===== config.mk =====
export PLATFORM = ihp-sg13g2
export DESIGN_NAME = alarm_ctrl_flat
export DESIGN_NICKNAME = d
export VERILOG_FILES = /design/src/rtl/alarm_ctrl_if.sv /design/src/rtl/alarm_ctrl.sv /design/src/flat_wrapper.sv
export SDC_FILE = /design/constraint.sdc
export NUM_CORES = 1
export LEC_CHECK = 0
export BUFFER_PORTS_ARGS = -buffer_cell sg13g2_buf_2
export CORE_ASPECT_RATIO = 1.4
export CORE_MARGIN = 25
export CORE_UTILIZATION = 50
export CTS_CLUSTER_SIZE = 6
export DETAILED_ROUTE_END_ITERATION = 16
export PLACE_DENSITY = 0.78
export SETUP_SLACK_MARGIN = 0.15
export SLEW_MARGIN = 10
export SYNTH_ARGS = -nofsm -noshare
export SYNTH_HDL_FRONTEND = slang
export SYNTH_SLANG_ARGS = --single-unit
export TNS_END_PERCENT = 10

===== constraint.sdc =====
create_clock -name Clock -period 1.7 [get_ports Clock]
set_input_delay 0 -clock Clock [delete_from_list [all_inputs] [get_ports Clock]]
set_output_delay 0 -clock Clock [all_outputs]
set_load 0.1 [all_outputs]

===== src/rtl/alarm_ctrl_if.sv =====
// rtl/alarm_ctrl_if.sv - alarm unit control/status bundle
interface alarm_ctrl_if;
  logic        Tick;
  logic [23:0] TimeIn;
  logic [15:0] AlarmIn;
  logic        SetAlarm;
  logic        Arm;
  logic        Snooze;
  logic        Stop;
  logic [15:0] AlarmQ;
  logic        Ring;
  logic        Blink;
  logic        Snoozing;
  logic        BadSet;

  modport master (
    output Tick, TimeIn, AlarmIn, SetAlarm, Arm, Snooze, Stop,
    input  AlarmQ, Ring, Blink, Snoozing, BadSet
  );

  modport slave (
    input  Tick, TimeIn, AlarmIn, SetAlarm, Arm, Snooze, Stop,
    output AlarmQ, Ring, Blink, Snoozing, BadSet
  );
endinterface


===== src/rtl/alarm_ctrl.sv =====
// rtl/alarm_ctrl.sv - BCD alarm time store, minute match and ring/snooze FSM
module alarm_ctrl #(
  parameter int SNOOZE_SEC = 300,
  parameter int RING_MAX   = 60,
  parameter int CW         = 9
) (
  input  logic       Clock,
  input  logic       Resetn,
  alarm_ctrl_if.slave bus
);

  typedef enum logic [1:0] {IDLE, ARMED, RINGING, SNOOZE} state_t;

  localparam logic [CW-1:0] RING_LAST = CW'(RING_MAX - 1);
  localparam logic [CW-1:0] SNZ_LAST  = CW'(SNOOZE_SEC - 1);

  state_t        state;
  logic [15:0]   alarm_q;
  logic          bad_set_q;
  logic          blink_q;
  logic          match;
  logic          match_q;
  logic          rise;
  logic          set_valid;
  logic [CW-1:0] ring_cnt;
  logic [CW-1:0] snz_cnt;
  logic [3:0]    a_h1, a_h0, a_m1, a_m0;

  assign {a_h1, a_h0, a_m1, a_m0} = bus.AlarmIn;

  // A new alarm time is accepted only as a legal 00:00..23:59 BCD value
  always_comb begin
    set_valid = (a_h0 <= 4'd9) && (a_m0 <= 4'd9) && (a_m1 <= 4'd5) &&
                ((a_h1 <= 4'd1) || ((a_h1 == 4'd2) && (a_h0 <= 4'd3)));
  end

  // Minute-entry detect: only the first cycle of HH:MM:00 counts as a rise
  always_comb begin
    match = (bus.TimeIn[23:8] == alarm_q) && (bus.TimeIn[7:0] == 8'h00);
    rise  = match && !match_q;
  end

  // Alarm register load and invalid-set flag, independent of the FSM
  always_ff @(posedge Clock) begin
    if (!Resetn) begin
      alarm_q   <= 16'h0000;
      bad_set_q <= 1'b0;
    end else begin
      bad_set_q <= bus.SetAlarm && !set_valid;
      if (bus.SetAlarm && set_valid)
        alarm_q <= bus.AlarmIn;
    end
  end

  // Previous-cycle match for edge detection
  always_ff @(posedge Clock) begin
    if (!Resetn) match_q <= 1'b0;
    else         match_q <= match;
  end

  // Ring/snooze state machine with Tick-driven counters and blink toggle
  always_ff @(posedge Clock) begin
    if (!Resetn) begin
      state    <= IDLE;
      ring_cnt <= '0;
      snz_cnt  <= '0;
      blink_q  <= 1'b0;
    end else if (!bus.Arm) begin
      state   <= IDLE;
      blink_q <= 1'b0;
    end else begin
      case (state)
        IDLE: begin
          state   <= ARMED;
          blink_q <= 1'b0;
        end
        ARMED: begin
          blink_q <= 1'b0;
          if (rise) begin
            state    <= RINGING;
            ring_cnt <= '0;
          end
        end
        RINGING: begin
          if (bus.Stop) begin
            state   <= ARMED;
            blink_q <= 1'b0;
          end else if (bus.Snooze) begin
            state   <= SNOOZE;
            snz_cnt <= '0;
            blink_q <= 1'b0;
          end else if (bus.Tick) begin
            if (ring_cnt == RING_LAST) begin
              state   <= ARMED;
              blink_q <= 1'b0;
            end else begin
              ring_cnt <= ring_cnt + 1'b1;
              blink_q  <= !blink_q;
            end
          end
        end
        SNOOZE: begin
          blink_q <= 1'b0;
          if (bus.Stop) begin
            state <= ARMED;
          end else if (bus.Tick) begin
            if (snz_cnt == SNZ_LAST) begin
              state    <= RINGING;
              ring_cnt <= '0;
            end else begin
              snz_cnt <= snz_cnt + 1'b1;
            end
          end
        end
        default: begin
          state   <= IDLE;
          blink_q <= 1'b0;
        end
      endcase
    end
  end

  assign bus.AlarmQ   = alarm_q;
  assign bus.BadSet   = bad_set_q;
  assign bus.Blink    = blink_q;
  assign bus.Ring     = (state == RINGING);
  assign bus.Snoozing = (state == SNOOZE);

endmodule

===== src/flat_wrapper.sv =====
// flat-port wrapper written by rule: the top's interface ports become plain ports
module alarm_ctrl_flat 
#(
  parameter int SNOOZE_SEC = 300,
  parameter int RING_MAX   = 60,
  parameter int CW         = 9
)
  (Clock, Resetn, bus_Tick, bus_TimeIn, bus_AlarmIn, bus_SetAlarm, bus_Arm, bus_Snooze, bus_Stop, bus_AlarmQ, bus_Ring, bus_Blink, bus_Snoozing, bus_BadSet);
  alarm_ctrl_if bus_i ();
  input  logic Clock;
  input  logic Resetn;
  input wire logic [$bits(bus_i.Tick)-1:0] bus_Tick;
  input wire logic [$bits(bus_i.TimeIn)-1:0] bus_TimeIn;
  input wire logic [$bits(bus_i.AlarmIn)-1:0] bus_AlarmIn;
  input wire logic [$bits(bus_i.SetAlarm)-1:0] bus_SetAlarm;
  input wire logic [$bits(bus_i.Arm)-1:0] bus_Arm;
  input wire logic [$bits(bus_i.Snooze)-1:0] bus_Snooze;
  input wire logic [$bits(bus_i.Stop)-1:0] bus_Stop;
  output wire logic [$bits(bus_i.AlarmQ)-1:0] bus_AlarmQ;
  output wire logic [$bits(bus_i.Ring)-1:0] bus_Ring;
  output wire logic [$bits(bus_i.Blink)-1:0] bus_Blink;
  output wire logic [$bits(bus_i.Snoozing)-1:0] bus_Snoozing;
  output wire logic [$bits(bus_i.BadSet)-1:0] bus_BadSet;
  assign bus_i.Tick = bus_Tick;
  assign bus_i.TimeIn = bus_TimeIn;
  assign bus_i.AlarmIn = bus_AlarmIn;
  assign bus_i.SetAlarm = bus_SetAlarm;
  assign bus_i.Arm = bus_Arm;
  assign bus_i.Snooze = bus_Snooze;
  assign bus_i.Stop = bus_Stop;
  assign bus_AlarmQ = bus_i.AlarmQ;
  assign bus_Ring = bus_i.Ring;
  assign bus_Blink = bus_i.Blink;
  assign bus_Snoozing = bus_i.Snoozing;
  assign bus_BadSet = bus_i.BadSet;
  alarm_ctrl #(.SNOOZE_SEC(SNOOZE_SEC), .RING_MAX(RING_MAX), .CW(CW)) u_core (.Clock(Clock), .Resetn(Resetn), .bus(bus_i));
endmodule

==> results of run 1 <==
-- through the flow --
step           instances  hold slack, ns
2_1_floorplan        340           0.109
3_3_place_gp         407           0.180
3_5_place_dp         407           0.183
4_1_cts              435         0.00109
5_1_grt              438         0.00735
6_report             438          0.0178
-- kinds of logic after synthesis --
kind of cell | after synthesis
xor+xnor | 14
compound gates | 70
other cells | 1
buf+inv | 34
simple gates | 139
mux | 5
flops | 39
-- Yosys cell counts, drive strengths merged --
library cell  number  share of area (%)
dfrbpq            39                 42
a21oi             30                6.1
o21ai             26                5.2
inv               22                2.6
nor3              21                4.4
nand3             19                3.8
nor4              17                4.3
nand2             15                2.4
nor2              14                2.2
xor2              13                4.2
and3              12                3.4
buf               12                2.7
nand4             11                2.6
a221oi             8                2.6
and2               8                1.6
and4               6                1.9
mux2               5                2.0
nand2b             5                1.2
a21o               4                1.2
nor2b              3               0.60
or2                3               0.60
a22oi              2               0.48
or3                2               0.56
or4                2               0.64
nand3b             1               0.28
tiehi              1               0.16
xnor2              1               0.32
-- sequential cells by signal, summed over array words and instances (netlist names) --
| register | cells |
|---|---|
| u_core.bus.AlarmQ | 16 |
| u_core.ring_cnt | 9 |
| u_core.snz_cnt | 9 |
| u_core.state | 2 |
| u_core.bus.BadSet | 1 |
| u_core.bus.Blink | 1 |
| u_core.match_q | 1 |
-- path summary, 6_finish.rpt --
check	depth (start not counted)	to	slack (ns)
max	9	u_core.bus.AlarmQ[1]	0.26
max reg2reg	6	u_core.bus.Blink	0.32
min reg2reg	1	u_core.bus.AlarmQ[15]	0.31
min	3	u_core.state[1]	0.02
-- final cells by class --
cell class,instances,area [sq um],share of cell area [%]
Multi-Input combinational cell,228,2380,40.8
Sequential cell,39,1910,32.7
Timing Repair Buffer,100,1010,17.3
Tie cell,39,283,4.84
Clock buffer,9,131,2.24
Inverter,22,120,2.05
Clock inverter,1,5.44,0.0932
-- power by group through the flow --
| stage | logic, mW | clock network (mW) | registers [mW] |
|---|---|---|---|
| floorplan | 0.0731 | 0 | 1.27 |
| global placement | 0.139 | 0 | 1.26 |
| detailed placement | 0.141 | 0 | 1.26 |
| CTS | 0.163 | 0.418 | 1.25 |
| global route | 0.184 | 0.451 | 1.25 |
| finish | 0.169 | 0.405 | 1.25 |
-- per-layer routing --
layer	GRT usage [%]	vias up	wire, um
Metal4	0.370	0	603
Metal3	10.2	118	4610
Metal5	0	-	0
Metal2	19.2	1146	5770
Metal1	-	1368	-
-- layout by cell type (no fill, tap or decap), drive strengths merged, types with 11 or more instances in the layout --
cell type     n
buf          91
nor3         21
nand3        19
a21oi        30
xor2         13
nor2         14
and3         12
dlygate4sd3  18
tiehi        39
o21ai        26
dfrbpq       39
inv          23
nand4        11
nor4         17
nand2        15
-- what timing repair did --
item                                    4_1_cts  5_1_grt
endpoints found under the hold margin        16        0
setup buffers                                 0        3
endpoints found under the setup margin        0        2
hold buffers                                 18        0
-- worst max-delay path, cell delays in order --
cell and delay (ns):
dlygate4sd3_1 0.36, buf_2 0.08, o21ai_1 0.09, nand3_1 0.14
a21oi_2 0.12, buf_1 0.18, nand3_1 0.11, dlygate4sd3_1 0.40
a21oi_1 0.06
==> results.sh, run 1 <==
export IMPL_outcome="complete, no violations"
export IMPL_yosys_cell_types_count=34
export IMPL_kind_of_critical_path="input port to flip-flop"
export IMPL_worst_setup_hold_path_clk_slew_ns=0.04
export IMPL_synth_compound_area_share_pct=15.5
export IMPL_max_freq_ghz=0.693
export IMPL_netSwitchingFraction_pct=16.8
export IMPL_finish_utilization_pct=66.9
export IMPL_peakVddDrop_v=0.00281
export IMPL_combPwrFrac_pct=9.3
export IMPL_routed_via_density=6.01
export IMPL_routed_via_count=2632
export IMPL_setup_total_negative_slack_ns=0
export IMPL_syn_inst=302
export IMPL_tritoncts_num_sinks=39
export IMPL_routed_wirelength_um=11000
export IMPL_net_switching_power_mw=0.307
export IMPL_clk_root_buffer_cell="buf_4"
export IMPL_critPathArrivalTime_ns=1.55
export IMPL_finalWeightedCongestion=0.566
export IMPL_crit_fanout=8
export IMPL_floorplan_die_area_sq_um=21300
export IMPL_finalPower_mw=1.82
export IMPL_cts_made_buffers=9
export IMPL_cellPowerDensity_nw_per_um2=312
export IMPL_design_core_area_sq_um=8730
export IMPL_post_drt_wl_per_cell_um=25.1
export IMPL_clock_power_share_pct=22.3
export IMPL_ios=67
export IMPL_clock_tree_htree_level_count=3
export IMPL_drt_first_iter_violations=309
export IMPL_warnings_synthesis=1
export IMPL_share_of_cells_above_drive_strength_1_pct=18.5
export IMPL_postLayoutCellArea_sq_um=5840
export IMPL_timing_slew_headroom_pct=87.0
export IMPL_timing_final_crit_share_pct=84.9
export IMPL_max_cap_viol_count=0
export IMPL_final_period_minus_worst_setup_slack_ns=1.44
export IMPL_worst_slew_pin_transition_ns=0.326
export IMPL_initial_utilization_pct=52.0
export IMPL_rr_startpoint="u_core.ring_cnt[4]"
export IMPL_final_hold_violation_count=0
export IMPL_clk_latency_ns=0.23
export IMPL_combinational_family_with_the_most_area_after_synthesis="simple AND/OR/NAND/NOR gates"
export IMPL_launching_instance_or_port_of_the_critical_path="bus_AlarmIn[1]"
export IMPL_post_synth_instance_area_sq_um=4550
export IMPL_floorplan_die_width_um=131
export IMPL_timing_final_max_slew_violations=0
export IMPL_skew_ns=0.00436
export IMPL_tritoncts="done"
export IMPL_synth_xor_area_share_pct=4.47
export IMPL_die_h_um=163
export IMPL_grt_pass1_vias=2582
export IMPL_grt_antenna_before_repair=0
export IMPL_post_synth_and_or_nand_nor_area_fraction_pct=30.5
export IMPL_global_route_wire_length_before_repair_um=17100
export IMPL_ys_seq_area_share_pct=42.0
export IMPL_crit_path_end_kind="flip-flop"
export IMPL_grt_setup_unrepaired="false"
export IMPL_preCtsSetupSlack_ns=0.348
export IMPL_internal_power_mw=1.51
export IMPL_synth_seq_cells=39
export IMPL_num_tap_cells=0
export IMPL_post_cts_resized_instances=0
export IMPL_global_route_usage_total_pct=7.16
export IMPL_remaining_drc_errors=0
export IMPL_numPortBuffers=66
export IMPL_grt_start_max_net_pins=9
export IMPL_globalRouteOverflowTotal=0
export IMPL_post_synth_cell_area_avg_sq_um=15.0
export IMPL_fin_ws_ns=0.257
export IMPL_data_required_critical_path_ns=1.80
export IMPL_syn_to_final_growth_pct=28.5
export IMPL_hold_start="bus_Stop"
export IMPL_muxShareOfSynthArea_pct=2.00
export IMPL_place_detailed_hpwl_um=8590
export IMPL_worstHoldPathType="input port to flip-flop"
export IMPL_n_antenna_cell=0
export IMPL_placed_area_sq_um=5390
export IMPL_number_of_nets_in_the_layout=486
export IMPL_final_number_of_setup_violating_endpoints=0
export IMPL_drt_antenna_violating_nets=0
export IMPL_leakage_nw=210
export IMPL_firstDrtPassIters=4
export IMPL_critPathLaunchType="input port"
export IMPL_fillers=443
export IMPL_max_fanout_violation_count=0
export IMPL_seq_power_share_pct=68.5
export IMPL_core_rows=29
export IMPL_clk_path_buf_depth=2
Power figures use the tool's default switching activity.
==> run 2: changes to the inputs <==
--- a/config.mk
+++ b/config.mk
@@ -5,13 +5,14 @@
 export SDC_FILE = /design/constraint.sdc
 export NUM_CORES = 1
 export LEC_CHECK = 0
+export ABC_AREA = 1
 export BUFFER_PORTS_ARGS = -buffer_cell sg13g2_buf_2
 export CORE_ASPECT_RATIO = 1.4
 export CORE_MARGIN = 25
-export CORE_UTILIZATION = 50
+export CORE_UTILIZATION = 49
 export CTS_CLUSTER_SIZE = 6
 export DETAILED_ROUTE_END_ITERATION = 16
-export PLACE_DENSITY = 0.78
+export PLACE_DENSITY = 0.8
 export SETUP_SLACK_MARGIN = 0.15
 export SLEW_MARGIN = 10
 export SYNTH_ARGS = -nofsm -noshare
==> constraint.sdc (replaced) <==
create_clock -name Clock -period 1.3 [get_ports Clock]
set_input_delay 0 -clock Clock [delete_from_list [all_inputs] [get_ports Clock]]
set_output_delay 0 -clock Clock [all_outputs]
set_load 0.1 [all_outputs]
==> run 2 against run 1 <==
- combinational power is 37% higher
- synthesized cell count is 2.0% higher
- flip-flop and latch count stayed put
==> results.sh, run 2 <==
export IMPL_number_of_nets_in_the_layout=502
export IMPL_clock_tree_htree_level_count=3
export IMPL_postSynth_topFlopCell="dfrbpq_1"
export IMPL_routed_via_density=5.32
export IMPL_worst_slew_pin_transition_ns=0.230
export IMPL_crit_path_cell_trace="inv_2 > nand2_2 > nor2_1 > nor4_1 > nand2_2 > buf_4 > nor2_1 > nor2_1 > nor3_1"
export IMPL_layout_commonest_cell="buf_2"
export IMPL_remaining_drc_errors=0
export IMPL_fin_ws_ns=0.112
export IMPL_drt_antenna_violating_nets=0
export IMPL_multiInputGateArea_sq_um=2040
export IMPL_globalRouteOverflowTotal=0
export IMPL_timing_final_crit_share_pct=91.4
export IMPL_synth_commonest_cells="nand2_1, dfrbpq_1, inv_1"
export IMPL_synth_most_common_cell="nand2_1"
export IMPL_clk_latency_ns=0.23
export IMPL_detail_route_wirelength_metal2_um=5960
export IMPL_timing_slew_headroom_pct=90.8
export IMPL_share_of_cells_above_drive_strength_1_pct=30.0
export IMPL_critPathLaunchType="flip-flop"
export IMPL_finalWeightedCongestion=0.537
export IMPL_final_number_of_setup_violating_endpoints=0
export IMPL_warnings_synthesis=1
export IMPL_global_route_usage_total_pct=6.76
export IMPL_design_core_area_sq_um=8230
export IMPL_preCtsSetupSlack_ns=0.0519
export IMPL_wl_metal3_um=3210
export IMPL_final_period_minus_worst_setup_slack_ns=1.19
export IMPL_synth_seq_cells=39
export IMPL_timing_final_max_slew_violations=0
export IMPL_grt_antenna_before_repair=0
export IMPL_cellPowerDensity_nw_per_um2=432
export IMPL_max_fanout_violation_count=0
export IMPL_initial_utilization_pct=51.2
export IMPL_largest_register_ffs=16
export IMPL_timing_critical_path_slowest_stage_cell="dfrbpq_1"
export IMPL_post_synth_cell_area_avg_sq_um=13.7
export IMPL_ys_seq_area_share_pct=45.4
export IMPL_grt_setup_unrepaired="true"
export IMPL_fillers=421
export IMPL_synth_largest_area_cell="dfrbpq_1"
export IMPL_cts_made_buffers=9
export IMPL_crit_fanout=7
export IMPL_worst_setup_hold_path_clk_slew_ns=0.04
export IMPL_post_synth_instance_area_sq_um=4210
export IMPL_place_detailed_hpwl_um=7680
export IMPL_max_freq_ghz=0.842
export IMPL_crit_path_end_kind="flip-flop"
export IMPL_syn_to_final_growth_pct=36.1
export IMPL_firstDrtPassIters=4
export IMPL_syn_inst=308
export IMPL_outcome="complete, no violations"
export IMPL_yosys_cell_types_count=26
export IMPL_critical_path_top_cell_by_count="nor2_1"
export IMPL_final_hold_violation_count=0
export IMPL_kind_of_critical_path="flip-flop to flip-flop"
export IMPL_layout_common_cells="buf_2, tiehi, inv_1, nand2_1, nor2_1"
export IMPL_area_sequential_sq_um=1950
export IMPL_critPathArrivalTime_ns=1.27
export IMPL_global_route_wire_length_before_repair_um=15000
export IMPL_n_antenna_cell=0
export IMPL_die_h_um=160
export IMPL_post_drt_wl_per_cell_um=21.4
export IMPL_routed_via_count=2447
export IMPL_floorplan_die_area_sq_um=20500
export IMPL_max_cap_viol_count=0
export IMPL_setup_total_negative_slack_ns=0
export IMPL_drt_first_iter_violations=200
export IMPL_leakage_nw=185
export IMPL_grt_start_max_net_pins=9
export IMPL_peakVddDrop_v=0.00914
export IMPL_skew_ns=0.00793
export IMPL_worstHoldPathType="input port to flip-flop"
export IMPL_num_tap_cells=0
export IMPL_grt_pass1_vias=2288
export IMPL_clk_path_buf_depth=2
export IMPL_core_rows=28
export IMPL_worst_path_largest_cell_delay_ns=0.22
export IMPL_netlist_top_cells_area="dfrbpq_1, nand2_1, nor2_1"
export IMPL_data_required_critical_path_ns=1.39
export IMPL_critical_path_buf_inv_count=2
export IMPL_finish_utilization_pct=69.7
export IMPL_metal4_length_um=701
export IMPL_worst_path_dominant_cell_family="simple AND/OR/NAND/NOR gates"
export IMPL_ios=67
export IMPL_floorplan_die_width_um=128
export IMPL_tritoncts="done"
export IMPL_yosysTopAreaCellShare_pct=45.4
export IMPL_routed_wirelength_um=9860
export IMPL_clk_root_buffer_cell="buf_4"
export IMPL_tritoncts_num_sinks=39
export IMPL_numPortBuffers=66
## run 2: worst paths after layout
check	from	cells past startpoint	end	slack (ns)
worst max-delay path	u_core.state[0]	9	u_core.snz_cnt[2]	0.11
worst min-delay path	bus_AlarmIn[1]	3	u_core.bus.AlarmQ[1]	0.01
worst max register to register	u_core.state[0]	9	u_core.snz_cnt[2]	0.11
worst min register to register	u_core.bus.AlarmQ[7]	1	u_core.bus.AlarmQ[7]	0.30
## run 2: area by class of cell
| type | instances | share of cell area, % |
|---|---|---|
| repair buffers | 106 | 18.2 |
| inverters | 41 | 4.11 |
| clock inverters | 1 | 0.0949 |
| multi-input cells | 219 | 35.6 |
| tie cells | 39 | 4.94 |
| flip-flops and latches | 39 | 34.1 |
| clock buffers | 15 | 3.04 |
## run 2: stage by stage
step / cell area, sq um / cells / hold slack [ns] / total power [mW]
after floorplan: 4520 / 346 / 0.0866 / 1.78
after global placement: 5170 / 419 / 0.160 / 1.86
after detailed placement: 5170 / 419 / 0.163 / 1.86
after CTS: 5690 / 456 / 0.00183 / 2.49
after global routing: 5730 / 460 / 0.0199 / 2.57
final: 5730 / 460 / 0.0108 / 2.48
## run 2: where the power goes
group	internal, mW	total (mW)	switching (mW)
Clock	0.308	0.595	0.287
Sequential	1.64	1.65	0.00819
Combinational	0.105	0.232	0.127
## run 2: metal layers
metal / track usage (%) / vias up / share of wire (%)
Metal3: 7.88 / 107 / 33
Metal4: 0 / 0 / 7.1
Metal5: 0 / - / 0
Metal2: 20.4 / 1057 / 60
Metal1: - / 1283 / -
## run 2: cells by family after synthesis
group                     share of synthesized area (%)
DFF                                                45.4
AOI/OAI and AO/OA                                  12.4
and+or+nand+nor                                    30.5
buffers and inverters                              6.98
xor gates and xnor gates                           4.48
other                                             0.172
## run 2: timing repair
action                                 4_1_cts  5_1_grt
setup buffers                                6        4
hold buffers                                15        0
endpoints found under the hold margin       16        0
gates resized for setup                     18        4
setup endpoints to repair                   20       31
pin swaps                                    3        1
## run 2: worst min-delay path, cell delays in order
cell and delay [ns]:
buf_2 0.07, o21ai_1 0.10, a21oi_1 0.04
